**src/rtl/pipeline_types_pkg.sv**
```systemverilog
// Shared pipeline types: load kinds and the write-back stage pipeline register layout.
package PipelineTypes;

  localparam int unsigned XLEN       = 32;
  localparam int unsigned REG_ADDR_W = 5;

  typedef enum logic [2:0] {
    LB  = 3'd0,
    LH  = 3'd1,
    LW  = 3'd2,
    LBU = 3'd3,
    LHU = 3'd4
  } LoadType;

  typedef struct packed {
    logic                  valid;
    logic                  wEnable;
    logic [REG_ADDR_W-1:0] rdAddr;
    logic [XLEN-1:0]       aluResult;
    logic                  isLoad;
    LoadType               loadType;
  } WriteBackStagePipeReg;

endpackage

```
**src/rtl/write_back_stage_load_aligner.sv**
```systemverilog
// Extracts and extends the addressed byte/halfword/word from a read word and
// flags accesses that are not naturally aligned for their size.
module load_aligner
  import PipelineTypes::*;
(
  input  logic [XLEN-1:0] rData,
  input  logic [1:0]      offset,
  input  LoadType         loadType,
  output logic [XLEN-1:0] alignedData,
  output logic            misalignedAccess
);

  logic [7:0]  byteSel;
  logic [15:0] halfSel;

  always_comb begin
    byteSel          = rData[7:0];
    halfSel          = offset[1] ? rData[31:16] : rData[15:0];
    alignedData      = rData;
    misalignedAccess = 1'b0;

    case (offset)
      2'd0:    byteSel = rData[7:0];
      2'd1:    byteSel = rData[15:8];
      2'd2:    byteSel = rData[23:16];
      default: byteSel = rData[31:24];
    endcase

    case (loadType)
      LB:  alignedData = {{24{byteSel[7]}}, byteSel};
      LBU: alignedData = {24'd0, byteSel};
      LH: begin
        alignedData      = {{16{halfSel[15]}}, halfSel};
        misalignedAccess = offset[0];
      end
      LHU: begin
        alignedData      = {16'd0, halfSel};
        misalignedAccess = offset[0];
      end
      LW: begin
        alignedData      = rData;
        misalignedAccess = (offset != 2'd0);
      end
      default: alignedData = rData;
    endcase
  end

endmodule

```
**src/rtl/write_back_stage.sv**
```systemverilog
// Write-back stage: pipeline register, stall-safe load-data hold, alignment,
// register-file write/forwarding and retired-instruction counting.
module write_back_stage
  import PipelineTypes::*;
#(
  parameter int unsigned INSTRET_W = 64
) (
  input  logic                  clk,
  input  logic                  rst,
  input  logic                  inValid,
  input  logic                  inWEnable,
  input  logic [4:0]            inRdAddr,
  input  logic [31:0]           inAluResult,
  input  logic                  inIsLoad,
  input  LoadType               inLoadType,
  input  logic [31:0]           memRData,
  input  logic                  stall,
  input  logic                  flush,
  output logic                  rfWEnable,
  output logic [4:0]            rfWAddr,
  output logic [31:0]           rfWData,
  output logic                  fwdValid,
  output logic [4:0]            fwdAddr,
  output logic [31:0]           fwdData,
  output logic                  misaligned,
  output logic                  retire,
  output logic [INSTRET_W-1:0]  instret
);

  WriteBackStagePipeReg pipeQ;
  logic [XLEN-1:0]      holdWord;
  logic                 heldFlag;
  logic [XLEN-1:0]      readWord;
  logic [XLEN-1:0]      alignedData;
  logic                 alignMis;
  logic                 canWrite;

  // Pipeline register; flush overrides both load and hold of the valid bit.
  always_ff @(posedge clk or negedge rst) begin
    if (!rst) begin
      pipeQ <= '0;
    end else begin
      if (!stall) begin
        pipeQ.valid     <= inValid;
        pipeQ.wEnable   <= inWEnable;
        pipeQ.rdAddr    <= inRdAddr;
        pipeQ.aluResult <= inAluResult;
        pipeQ.isLoad    <= inIsLoad;
        pipeQ.loadType  <= inLoadType;
      end
      if (flush) begin
        pipeQ.valid <= 1'b0;
      end
    end
  end

  // The memory word is only valid in the first occupancy cycle; keep a copy across stalls.
  always_ff @(posedge clk or negedge rst) begin
    if (!rst) begin
      holdWord <= '0;
      heldFlag <= 1'b0;
    end else if (!stall) begin
      heldFlag <= 1'b0;
    end else if (!heldFlag) begin
      holdWord <= memRData;
      heldFlag <= 1'b1;
    end
  end

  always_ff @(posedge clk or negedge rst) begin
    if (!rst) begin
      instret <= '0;
    end else if (retire) begin
      instret <= instret + INSTRET_W'(1);
    end
  end

  assign readWord = heldFlag ? holdWord : memRData;

  load_aligner uAligner (
    .rData            (readWord),
    .offset           (pipeQ.aluResult[1:0]),
    .loadType         (pipeQ.loadType),
    .alignedData      (alignedData),
    .misalignedAccess (alignMis)
  );

  always_comb begin
    misaligned = pipeQ.valid && pipeQ.isLoad && alignMis;
    canWrite   = pipeQ.valid && pipeQ.wEnable && (pipeQ.rdAddr != 5'd0) && !misaligned;
    rfWData    = pipeQ.isLoad ? alignedData : pipeQ.aluResult;
    rfWAddr    = pipeQ.rdAddr;
    rfWEnable  = canWrite && !stall;
    fwdValid   = canWrite;
    fwdAddr    = rfWAddr;
    fwdData    = rfWData;
    retire     = pipeQ.valid && !stall;
  end

endmodule

```
**config.mk**
```make
export PLATFORM = ihp-sg13g2
export DESIGN_NAME = write_back_stage
export DESIGN_NICKNAME = d
export VERILOG_FILES = /design/src/rtl/pipeline_types_pkg.sv /design/src/rtl/write_back_stage_load_aligner.sv /design/src/rtl/write_back_stage.sv
export SDC_FILE = /design/constraint.sdc
export NUM_CORES = 1
export LEC_CHECK = 0
export BUFFER_PORTS_ARGS = -buffer_cell sg13g2_buf_2
export CELL_PAD_IN_SITES_DETAIL_PLACEMENT = 0
export CELL_PAD_IN_SITES_GLOBAL_PLACEMENT = 1
export CORE_ASPECT_RATIO = 0.8
export CORE_MARGIN = 20
export CORE_UTILIZATION = 47
export DETAILED_ROUTE_END_ITERATION = 8
export GPL_ROUTABILITY_DRIVEN = 0
export PLACE_DENSITY_LB_ADDON = 0.1
export RECOVER_POWER = 50
export SLEW_MARGIN = 10
export SYNTH_ARGS = -nofsm -noshare
export SYNTH_HDL_FRONTEND = slang
export SYNTH_HIERARCHICAL = 1
export SYNTH_SLANG_ARGS = --single-unit
```
**constraint.sdc**
```tcl
create_clock -name clk -period 4 [get_ports clk]
set_input_delay 0.2 -clock clk [delete_from_list [all_inputs] [get_ports clk]]
set_output_delay 0.2 -clock clk [all_outputs]
set_load 0.1 [all_outputs]
```
* Word-level counts from Yosys, hierarchy flattened
Index checks and enable logic that the tools add are counted.
** Word-level totals
- Flip-flop bits (word level) :: 140
- Bits of input ports :: 79
- Output and inout port bits :: 142
** Cells by class
- Add/subtract/negate cells :: 1
- Equal/unequal tests :: 7
- Multiplexer cells :: 9
- Reductions and logical operators :: 14
** Operators by type and width (count)
- case mux 32 bit (4 select lines) :: 1
- adder 64 x 1 -> 64 bit, second input constant :: 1
- 2-to-1 mux 32 bit :: 2
- 2-to-1 mux 43 bit :: 1
- case mux 8 bit (3 select lines) :: 1
- 2-to-1 mux 16 bit :: 1
- logical AND 1 bit :: 7
- equality test 3 x 2 -> 1 bit, second input constant :: 2
- nonzero test 5 bit :: 1
- equality test 3 x 1 -> 1 bit, second input constant :: 1
- equality test 3 bit, second input constant :: 1
- zero test 3 bit :: 1
- equality test 2 x 1 -> 1 bit, second input constant :: 1
- equality test 2 bit, second input constant :: 1
- zero test 1 bit :: 2
- zero test 2 bit :: 1
- 2-to-1 mux 1 bit :: 2
- != test 2 x 1 -> 1 bit, second input constant :: 1
- case mux 1 bit (2 select lines) :: 1
- nonzero test 2 bit :: 1
- OR reduction 2 bit :: 1

* Logic depth before layout (Yosys ltp)
Gate-level depths: netlist (run 1).
- Depth in word-level cells :: 7
- Depth in mapped cells :: 11
- Mapped depth without buffers :: 6

* Cells and area by module
Netlist (run 1), hierarchy kept.
** By module, submodules not included
- write_back_stage :: times used 1, cells each 558, area an instance 12249.0 um2, sequential area each 6858.4 um2
- load_aligner :: times used 1, cells each 185, area an instance 2144.3 um2, sequential area each 0.0 um2

* Worst setup path after synthesis (run 1)
Ideal clock, no wire load.
- Kind :: register to output
- Start :: reg, netlist name pipeQ[2]
- End :: out rfWEnable
- Arrival time :: 2.591 ns
- Data required time :: 3.800 ns
- Setup slack :: 1.209 ns
- Cell stages (with the launch flop) :: 9
- Path buffers :: 3
- Cell sequence :: dfrbpq_1 buf_4 buf_2 buf_2 a21oi_1 a22oi_1 o21ai_1 a221oi_1 nor2b_1
** Between the ends
- Longest elaborated chain between the ends :: 7
- Elaborated cells on any way between the ends :: 9
- Classes of those cells :: 3 x eq/ne; 1 x mux; 5 x reduce/logical
** RTL lines
- equality test 3 x 1 -> 1 bit or equality test 3 bit (tied branches) :: line write_back_stage_load_aligner.sv:29 : case (loadType)
- OR reduction 2 bit (no line)
- case mux 1 bit (2 select lines) (*) :: line write_back_stage_load_aligner.sv:29
- named net alignMis :: line write_back_stage.sv:35 : logic alignMis;
- logical AND 1 bit (*) :: line write_back_stage.sv:89 : misaligned = pipeQ.valid && pipeQ.isLoad && alignMis;
- zero test 1 bit (*) :: line write_back_stage.sv:90 : canWrite = pipeQ.valid && pipeQ.wEnable && (pipeQ.rdAddr != 5'd0) && !misaligned;
- logical AND 1 bit (*) :: line write_back_stage.sv:90
- named net fwdValid :: line write_back_stage.sv:22 : output logic fwdValid,
- logical AND 1 bit (*) :: line write_back_stage.sv:93 : rfWEnable = canWrite && !stall;
- end: declaration :: line write_back_stage.sv:19 : output logic rfWEnable,
Mark *: on every way through the listed nets, which the timed path passes. The rest lies on a longest branch.

* Worst setup path after layout (run 1)
- Start :: reg heldFlag
- End :: out rfWData[20]
** Between the ends
- Longest elaborated chain between the ends :: 4
- Elaborated cells on any way between the ends :: 5
- Classes of those cells :: 5 x mux
** RTL lines
- start: declaration :: line write_back_stage.sv:32 : logic heldFlag;
- start signal: assignment :: line write_back_stage.sv:61 : heldFlag <= 1'b0;
- start signal: assignment :: line write_back_stage.sv:63 : heldFlag <= 1'b0;
- start signal: assignment :: line write_back_stage.sv:66 : heldFlag <= 1'b1;
- 2-to-1 mux 32 bit
- named net readWord[23] :: line write_back_stage.sv:33 : logic [XLEN-1:0] readWord;
- case mux 8 bit (3 select lines) :: line write_back_stage_load_aligner.sv:22 : case (offset)
- case mux 32 bit (4 select lines) :: line write_back_stage_load_aligner.sv:29
- named net alignedData[20] :: line write_back_stage.sv:34 : logic [XLEN-1:0] alignedData;
- 2-to-1 mux 32 bit :: line write_back_stage.sv:91 : rfWData = pipeQ.isLoad ? alignedData : pipeQ.aluResult;
- end: declaration :: line write_back_stage.sv:21 : output logic [31:0] rfWData,
The timed path passes the listed nets, and every way through them passes these cells.

==> impl_metrics.tcl, run 1 <==
set metrics [dict create \
    cts_max_level 5 \
    finalMaxSlewViolations 0 \
    fanout_violations 1 \
    dr.pass1.iters 4 \
    layout_setup_ws_ps 1120 \
    rrSetupSlack_ps 2030 \
    dp_hpwl_um 26700 \
    cts_sinks 140 \
    synthCells 743 \
    ys_warn_count 4 \
    synth.distinct_cells 35 \
    relSlewSlack_pct 81.8 \
    ys_ff_latch 140 \
    track_usage_pct 9.25 \
    start_util_pct 48.7 \
    violations "max-fanout violations" \
    dp.cells 940 \
    hp-class "input port to flip-flop" \
    setup_violations 0 \
    max_cap_violations 0 \
    grt_max_degree 17 \
    tritoncts "built" \
    post_drt_wl_per_cell_um 32.5 \
    synth_xor_area_share_pct 6.56 \
    synth_top_area_share_pct 47.7 \
    core-area_mm2 0.0295 \
    antenna_found_initial 0 \
    grt_pass1_vias 6773 \
    rows 40 \
    ys.flop_type "dfrbpq_1" \
    cts_hold_buf 3 \
    crit_type "flip-flop to output pin" \
    reg2regPathDepth 8 \
    clock_latency_ps 370 \
    dr_wl_metal4_um 531 \
    whs_ps 24.9 \
    synth.cell_area_mm2 0.0144 \
    fill_cells 1530 \
    synth_common_cells "mux2_1 (150), dfrbpq_1 (140), buf_1 (65)" \
    routed.top_layer "Metal4" \
    period_share_pct 72.0 \
    vias_per_cell 6.13 \
    synthTopCellsByArea "dfrbpq_1 (48%), mux2_1 (19%), xnor2_1 (3.6%), buf_1 (3.3%), xor2_1 (2.9%)" \
    setup_tns_ps 0 \
    dieHeight_um 197 \
    hold_path_end "pipeQ[41]" \
    fin_crit_ps 2880 \
    r2r_start "pipeQ[42]" \
    syn-mean-instance-area_um2 19.4 \
    wl_metal2_um 15900 \
    r2r-end "instret[49]" \
    min_from "inWEnable" \
    postRouteAntennaNets 0 \
    fmax_mhz 347 \
    hold_viol_final 0 \
    cp-end-kind "output pin" \
    clk_pin_slew_ps 30 \
    remaining_drc_errors 0 \
    pin_count 221 \
    skew_ps 4.49 \
    drive_gt1_share_pct 20.8 \
    cts_made_buffers 49 \
    rsz0062_at_grt "false" \
    dr.first_iter.drc_count 218 \
    layout-area-overhead-vs-synth_pct 21.9 \
    dieArea_mm2 0.0463 \
    synth_comb_area_leader "multiplexers" \
    critPathMaxFanout 8 \
    synth_seq_area_share_pct 47.7 \
    cts_root_buf "buf_8" \
    synth_top_area_cell "dfrbpq_1" \
    vias 6207 \
    final_cells 1013 \
    grt_pass1_wl_um 49000 \
    powerDensity_mw_per_mm2 282 \
    tap_cells 0 \
    postLayoutCellArea_mm2 0.0175 \
    synth.most_common_cell "mux2_1" \
    syn-num-nets 822 \
    nets 1082 \
    cp_data_arrival_time_ps 2680 \
    grt-ovfl-total 0 \
    synth_compound_area_share_pct 6.34 \
    cts_buffer_depth 3 \
    cp.required_ps 3800 \
    die_w_um 236 \
    worst_pin_slew_ps 457 \
    status "complete, but fails checks" \
    ctsResizeCount 0 \
    peakVddDrop_mv 7.67 \
    critPathLaunchType "flip-flop" \
    leakagePower_nw 879 \
    pre_cts_slack_ps 1500 \
    port_buffers 220 \
    route.metal3.wl_um 16400 \
    place_area_mm2 0.0159 \
    holdPathStages 2 \
    cts_setup_buffers 0 \
    wirelength_um 32900 \
    yosys.area_share.simple_pct 12.4 \
    diodes 0 \
    synth_mux_area_share_pct 19.2 \
]
==> final cells by class <==
class / count / area (µm²) / share of cell area (%)
flip-flops and latches: 140 / 6860 / 39.1
multi-input cells: 483 / 6400 / 36.5
repair buffers: 304 / 2580 / 14.7
clock buffers: 49 / 1500 / 8.58
inverters: 25 / 136 / 0.776
clock inverters: 12 / 65.3 / 0.372
==> per-layer routing <==
layer | vias up | GRT usage (%)
Metal1 | 3226 | -
Metal2 | 2898 | 20.6
Metal3 | 83 | 16.7
Metal4 | 0 | 0
Metal5 | - | 0
==> flip-flops by register name (all words and copies together), names as in the netlist <==
name	flops
fwdAddr	5
heldFlag	1
holdWord	32
instret	64
pipeQ	38
==> power breakdown <==
group,switching [mW],total (mW),internal [mW]
clock network,0.514,1.71,1.19
logic,0.849,1.16,0.312
registers,0.0547,2.07,2.02
==> cell families after synthesis <==
| family | Yosys count |
|---|---|
| compound gates | 84 |
| xor+xnor | 65 |
| buf+inv | 120 |
| flops | 140 |
| mux | 151 |
| simple gates | 183 |
==> stage by stage <==
step | total power, mW | util (%)
after floorplan | 3.03 | -
after global placement | 3.24 | 53.9
after detailed placement | 3.25 | 53.9
after CTS | 4.97 | 59.4
after global routing | 5.09 | 59.4
final | 4.94 | 59.4
==> critical path: stages (launching register included) <==
cell and delay (ps):
dfrbpq_1 220, buf_1 240, buf_1 270, mux2_1 220, mux4_1 220, and2_1 170
buf_1 210, buf_1 240, a21oi_2 60, o21ai_1 100, mux2_1 130, buf_2 230
==> cell usage in the layout, fill, tap and decap left out, types with 9 or more instances in the layout <==
master | netlist | final
mux2_1 | 150 | 150
inv_1 | 25 | 37
buf_1 | 65 | 147
nand4_1 | 23 | 23
and2_1 | 12 | 12
nor2_1 | 10 | 10
o21ai_1 | 18 | 18
dlygate4sd3_1 | 0 | 12
xnor2_1 | 36 | 36
nor3_1 | 20 | 20
buf_16 | 3 | 16
nand3_1 | 29 | 29
dfrbpq_1 | 140 | 140
xor2_1 | 29 | 29
nor4_1 | 12 | 12
nand2_1 | 31 | 31
a22oi_1 | 9 | 9
nor2b_1 | 14 | 15
a21oi_2 | 10 | 10
buf_8 | 7 | 33
buf_2 | 12 | 145
a221oi_1 | 14 | 14
a21oi_1 | 32 | 32
==> worst max-delay path by stage <==
stage               startpoint  slack [ps]           to  cells after the start
floorplan             pipeQ[2]        1210    rfWEnable                      8
global route          heldFlag         920  rfWData[20]                     11
global placement      heldFlag        1620  fwdData[19]                     11
detailed placement    heldFlag        1500  fwdData[18]                     11
CTS                   heldFlag        1100  fwdData[18]                     11
finish                heldFlag        1120  rfWData[20]                     11
Power figures use the tool's default switching activity.
==> run 2, diff against run 1 <==
- ABC_AREA: unset -> 1
- CORE_UTILIZATION: 47 -> 42
- clock period: 4 -> 2.8 ns (I/O delays scaled with it)
==> impl_metrics.tcl, run 2 <==
set metrics [dict create \
    critPathLaunchType "flip-flop" \
    cts_buffer_depth 3 \
    tap_cells 0 \
    seqPwrFrac_pct 42.0 \
    layout_setup_ws_ps 313 \
    diodes 0 \
    dr_wl_metal4_um 306 \
    cts_root_buf "buf_8" \
    clock_latency_ps 370 \
    rsz0062_at_grt "false" \
    p_total_mw 6.89 \
    hold_viol_final 0 \
    max_cap_violations 0 \
    hp-class "input port to flip-flop" \
    pin_count 221 \
    worst_pin_slew_ps 451 \
    track_usage_pct 8.79 \
    cts_max_level 5 \
    powerDensity_mw_per_mm2 388 \
    crit_type "flip-flop to output pin" \
    dr.pass1.iters 4 \
    peakVddDrop_mv 6.39 \
    violations "max-fanout violations" \
    start_util_pct 43.8 \
    wl_metal2_um 15700 \
    synth.distinct_cells 32 \
    cts_made_buffers 49 \
    cp-end-kind "output pin" \
    comb_power_share_pct 22.7 \
    tritoncts "built" \
    p_sw_mw 1.96 \
    dieHeight_um 201 \
    synth_seq_area_share_pct 50.3 \
    utilization_pct 57.0 \
    vias 6299 \
    relSlewSlack_pct 82.0 \
    synth.cell_area_mm2 0.0136 \
    wirelength_um 32400 \
    reg_top3 "instret x64, pipeQ x38, holdWord x32" \
    grt_max_degree 17 \
    clock_power_share_pct 35.3 \
    dieArea_mm2 0.0486 \
    fanout_violations 1 \
    vias_per_cell 5.43 \
    regMostFlops "instret" \
    p_sw_share_pct 28.4 \
    synth_top_area_share_pct 50.3 \
    route.metal3.wl_um 16400 \
    dp_hpwl_um 26000 \
    drive_gt1_share_pct 22.0 \
    setup_tns_ps 0 \
    setup_violations 0 \
    cpMostUsedCell "buf_1" \
    nets 1230 \
    period_share_pct 88.8 \
    ys_warn_count 4 \
    postLayoutCellArea_mm2 0.0178 \
    layout-area-overhead-vs-synth_pct 30.2 \
    synth_common_cells "dfrbpq_1 (140), nand2_1 (134), mux2_1 (82)" \
    max_stage_delay_ps 250 \
    cts_sinks 140 \
    critPathSlowestCell "a21oi_1" \
    port_buffers 220 \
    antenna_found_initial 0 \
    critPathMaxFanout 8 \
    pre_cts_slack_ps 122 \
    fin_crit_ps 2490 \
    fill_cells 1726 \
    ys_ff_latch 140 \
    synthCells 836 \
    critPathTopFamily "buffers and inverters" \
    ctsResizeCount 0 \
    syn-mean-instance-area_um2 16.3 \
    path_cells "buf_1 > a21oi_1 > nand2_2 > inv_2 > o21ai_1 > nand2_2 > nand2b_2 > buf_1 > buf_1 > nand3_1 > mux2_1 > buf_2" \
    syn-num-nets 915 \
    die_w_um 242 \
    crit_buf_inv 5 \
    grt-ovfl-total 0 \
    cp_data_arrival_time_ps 2350 \
    leakagePower_nw 958 \
    place_area_mm2 0.0155 \
    fmax_mhz 402 \
    finalMaxSlewViolations 0 \
    synth_top_area_cell "dfrbpq_1" \
    grt_pass1_vias 6899 \
    clk_pin_slew_ps 20 \
    post_drt_wl_per_cell_um 27.9 \
    cp.required_ps 2660 \
    layout_commonest_cell "buf_2" \
    most-common-layout-cells "buf_2 (187), dfrbpq_1 (140), nand2_1 (134)" \
    skew_ps 6.44 \
    rows 41 \
    synth.most_common_cell "dfrbpq_1" \
    core-area_mm2 0.0312 \
    status "complete, but fails checks" \
    synthTopCellsByArea "dfrbpq_1 (50%), mux2_1 (11%), nand2_1 (7.1%), nor2_1 (3.5%), buf_1 (3.5%)" \
    grt_pass1_wl_um 48200 \
    remaining_drc_errors 0 \
    largest_reg_flops 64 \
    intPower_mw 4.93 \
    ys.flop_type "dfrbpq_1" \
    dr.first_iter.drc_count 207 \
    postRouteAntennaNets 0 \
]
==> run 2: cell count changes in the layout (fill, tap and decap cells not counted), moves of 20 or more <==
| cell | before | now |
|---|---|---|
| inv_1 | 37 | 86 |
| buf_1 | 147 | 106 |
| a21oi_1 | 32 | 52 |
| dlygate4sd3_1 | 12 | 44 |
| nand2_1 | 31 | 134 |
| buf_2 | 145 | 187 |
| mux2_1 | 150 | 82 |
| nor2_1 | 10 | 66 |
==> run 2: per-layer routing <==
layer / share of wire [%] / GRT usage (%) / vias up
Metal5: 0 / 0 / -
Metal4: 0.95 / 0 / 0
Metal3: 51 / 16.0 / 41
Metal2: 49 / 19.5 / 2807
Metal1: - / - / 3451
==> run 2: path summary, 6_finish.rpt <==
kind | depth (start not counted) | endpoint | from | slack [ps]
min | 5 | holdWord[2] | memRData[2] | 30
max | 12 | fwdData[20] | heldFlag | 310
min reg2reg | 1 | instret[63] | instret[63] | 280
min in group asynchronous | 1 | instret[56] | rst | 110
max in group asynchronous | 4 | instret[22] | rst | 1890
max reg2reg | 15 | instret[60] | pipeQ[42] | 360
==> run 2: what timing repair did <==
item                                    4_1_cts  5_1_grt
setup buffers                                 0        3
hold buffers                                 44        0
hold endpoints to repair                     43        0
endpoints found under the setup margin        0        4
==> run 2: power by group through the flow <==
stage | combinational [mW] | sequential (mW) | clock, mW
5_1_grt | 1.65 | 2.91 | 2.56
4_1_cts | 1.58 | 2.89 | 2.45
6_report | 1.57 | 2.89 | 2.43
3_3_place_gp | 1.54 | 2.91 | 0
2_1_floorplan | 1.11 | 3.01 | 0
3_5_place_dp | 1.53 | 2.91 | 0
==> run 2: cells by family after synthesis <==
| group | share of synthesized area [%] |
|---|---|
| AO/OA/AOI/OAI | 5.88 |
| multiplexers | 10.9 |
| XOR/XNOR | 5.11 |
| buffers and inverters | 7.91 |
| flip-flops | 50.3 |
| AND/OR/NAND/NOR | 19.9 |
==> run 2: cell type report <==
cell class	instances	area, µm²	area share, %
repair buffers	338	3200	18.0
multi-input cells	544	5700	32.1
flip-flops and latches	140	6860	38.6
inverters	78	435	2.45
clock buffers	49	1500	8.47
clock inverters	12	65.3	0.368
==> run 2: per-stage QoR <==
step	hold WS (ps)	cells
after floorplan	172	836
after global placement	261	1053
after detailed placement	269	1053
after CTS	7.08	1158
after global routing	28.3	1161
final	33.6	1161
==> run 2: worst reg2reg max path, stage delays in order (launching register included) <==
cell and delay [ps]:
dfrbpq_1 220, nand2_2 130, nor2_2 150, nand3b_1 180
nor3_2 190, nand4_1 250, nor3_2 220, nand4_1 160
buf_4 120, nor3_2 130, nand4_1 140, buf_2 120
nor3_2 140, nand3_1 100, nand2_1 50, nand2_1 40
==> run 3, diff against run 2 <==
- ABC_AREA: 1 -> 0
- CORE_UTILIZATION: 42 -> 44
==> impl_metrics.tcl, run 3 (synthesis results as in run 1) <==
set metrics [dict create \
    status "complete, but fails checks" \
    violations "max-fanout violations" \
    grt_pass1_wl_um 50600 \
    crit_type "flip-flop to output pin" \
    cp-end-kind "output pin" \
    most-common-layout-cells "buf_2 (177), mux2_1 (150), dfrbpq_1 (140)" \
    fanout_violations 1 \
    finalMaxSlewViolations 0 \
    layout-area-overhead-vs-synth_pct 26.0 \
    rsz0062_at_grt "false" \
    leakagePower_nw 1000 \
    whs_ps 66.0 \
    rrSetupSlack_ps 870 \
    critPathTopFamily "buffers and inverters" \
    cts_setup_buffers 0 \
    relSlewSlack_pct 81.9 \
    cts_made_buffers 49 \
    remaining_drc_errors 0 \
    setup_violations 0 \
    fmax_mhz 410 \
    path_cells "buf_1 > mux2_1 > mux4_1 > and2_1 > buf_1 > a21oi_1 > o21ai_1 > mux2_1 > buf_2" \
    max_stage_delay_ps 290 \
    vias_per_cell 6.07 \
    postRouteAntennaNets 0 \
    die_w_um 242 \
    dp.cells 942 \
    crit_end "rfWData[16]" \
    tap_cells 0 \
    max_cap_violations 0 \
    nets 1116 \
    fill_cells 1709 \
    route.metal3.wl_um 16400 \
    cp.required_ps 2660 \
    cts_root_buf "buf_8" \
    dieHeight_um 202 \
    drive_gt1_share_pct 23.2 \
    skew_ps 6.70 \
    port_buffers 220 \
    vias 6351 \
    ctsResizeCount 0 \
    dieArea_mm2 0.0489 \
    critPathLaunchType "flip-flop" \
    pre_cts_slack_ps 765 \
    path_depth 9 \
    wirelength_um 33400 \
    antenna_found_initial 0 \
    dp_hpwl_um 26500 \
    cts_hold_buf 44 \
    clk_pin_slew_ps 20 \
    core-area_mm2 0.0320 \
    setup_tns_ps 0 \
    grt_max_degree 17 \
    period_share_pct 87.2 \
    largest_reg_flops 64 \
    diodes 0 \
    grt-ovfl-total 0 \
    cts_max_level 5 \
    startpoint "heldFlag" \
    powerDensity_mw_per_mm2 391 \
    cts_sinks 140 \
    hp-class "input port to flip-flop" \
    post_drt_wl_per_cell_um 31.9 \
    dr_wl_metal4_um 365 \
    pin_count 221 \
    grt_pass1_vias 6940 \
    tritoncts "built" \
    rows 42 \
    track_usage_pct 8.96 \
    layout_setup_ws_ps 360 \
    r2r-end "instret[43]" \
    worst_pin_slew_ps 453 \
    reg_top3 "instret x64, pipeQ x38, holdWord x32" \
    dr.first_iter.drc_count 287 \
    final_cells 1047 \
    cp_data_arrival_time_ps 2300 \
    regMostFlops "instret" \
    start_util_pct 45.0 \
    clock_latency_ps 370 \
    reg2regPathDepth 6 \
    hold_viol_final 0 \
    crit_buf_inv 3 \
    peakVddDrop_mv 7.20 \
    critPathSlowestCell "dfrbpq_1" \
    wl_metal2_um 16700 \
    fin_crit_ps 2440 \
    cts_buffer_depth 3 \
    r2r_start "pipeQ[42]" \
    critPathMaxFanout 8 \
    dr.pass1.iters 4 \
    layout_commonest_cell "buf_2" \
]
-- run 3: cell types whose count changed in the layout (fill, tap and decap cells not counted), moves of 11 or more --
cell	change
a221oi_1	+14
xor2_1	+11
mux2_1	+68
buf_1	+11
nor2_1	-56
a21oi_1	-20
nand2_1	-103
inv_1	-49
o21ai_1	-16
nand3_1	-18
nand4_1	+12
-- run 3: per-layer routing --
| layer | GRT usage (%) | share of wire (%) |
|---|---|---|
| Metal5 | 0 | 0.11 |
| Metal4 | 0 | 1.1 |
| Metal3 | 15.9 | 49 |
| Metal2 | 20.4 | 50 |
-- run 3: final cells by class --
cell class	instances	area, µm²	area share, %
Clock buffer	49	1500	8.29
Inverter	25	136	0.750
Clock inverter	12	65.3	0.360
Sequential cell	140	6860	37.8
Timing Repair Buffer	338	3170	17.5
Multi-Input combinational cell	483	6400	35.3
-- run 3: stage by stage --
step           power (mW)  area, µm²  utilization [%]
2_1_floorplan        4.33      14400                -
3_3_place_gp         4.64      15900             49.8
3_5_place_dp         4.65      15900             49.8
4_1_cts              7.13      18200             56.9
5_1_grt              7.32      18100             56.7
6_report             7.09      18100             56.7
-- run 3: worst min path at each step --
stage	slack [ps]	from	to	cells after the start
after CTS	6	stall	fwdAddr[3]	2
after global routing	50	stall	fwdAddr[3]	2
after global placement	260	flush	pipeQ[42]	2
after detailed placement	270	flush	pipeQ[42]	2
after floorplan	170	stall	heldFlag	0
final	70	stall	fwdAddr[3]	2
-- run 3: report_power, final --
part           switching (mW)  internal, mW  total (mW)
logic                    1.21         0.476        1.69
clock network           0.727          1.70        2.43
registers              0.0834          2.89        2.97
total                    2.02          5.07        7.09
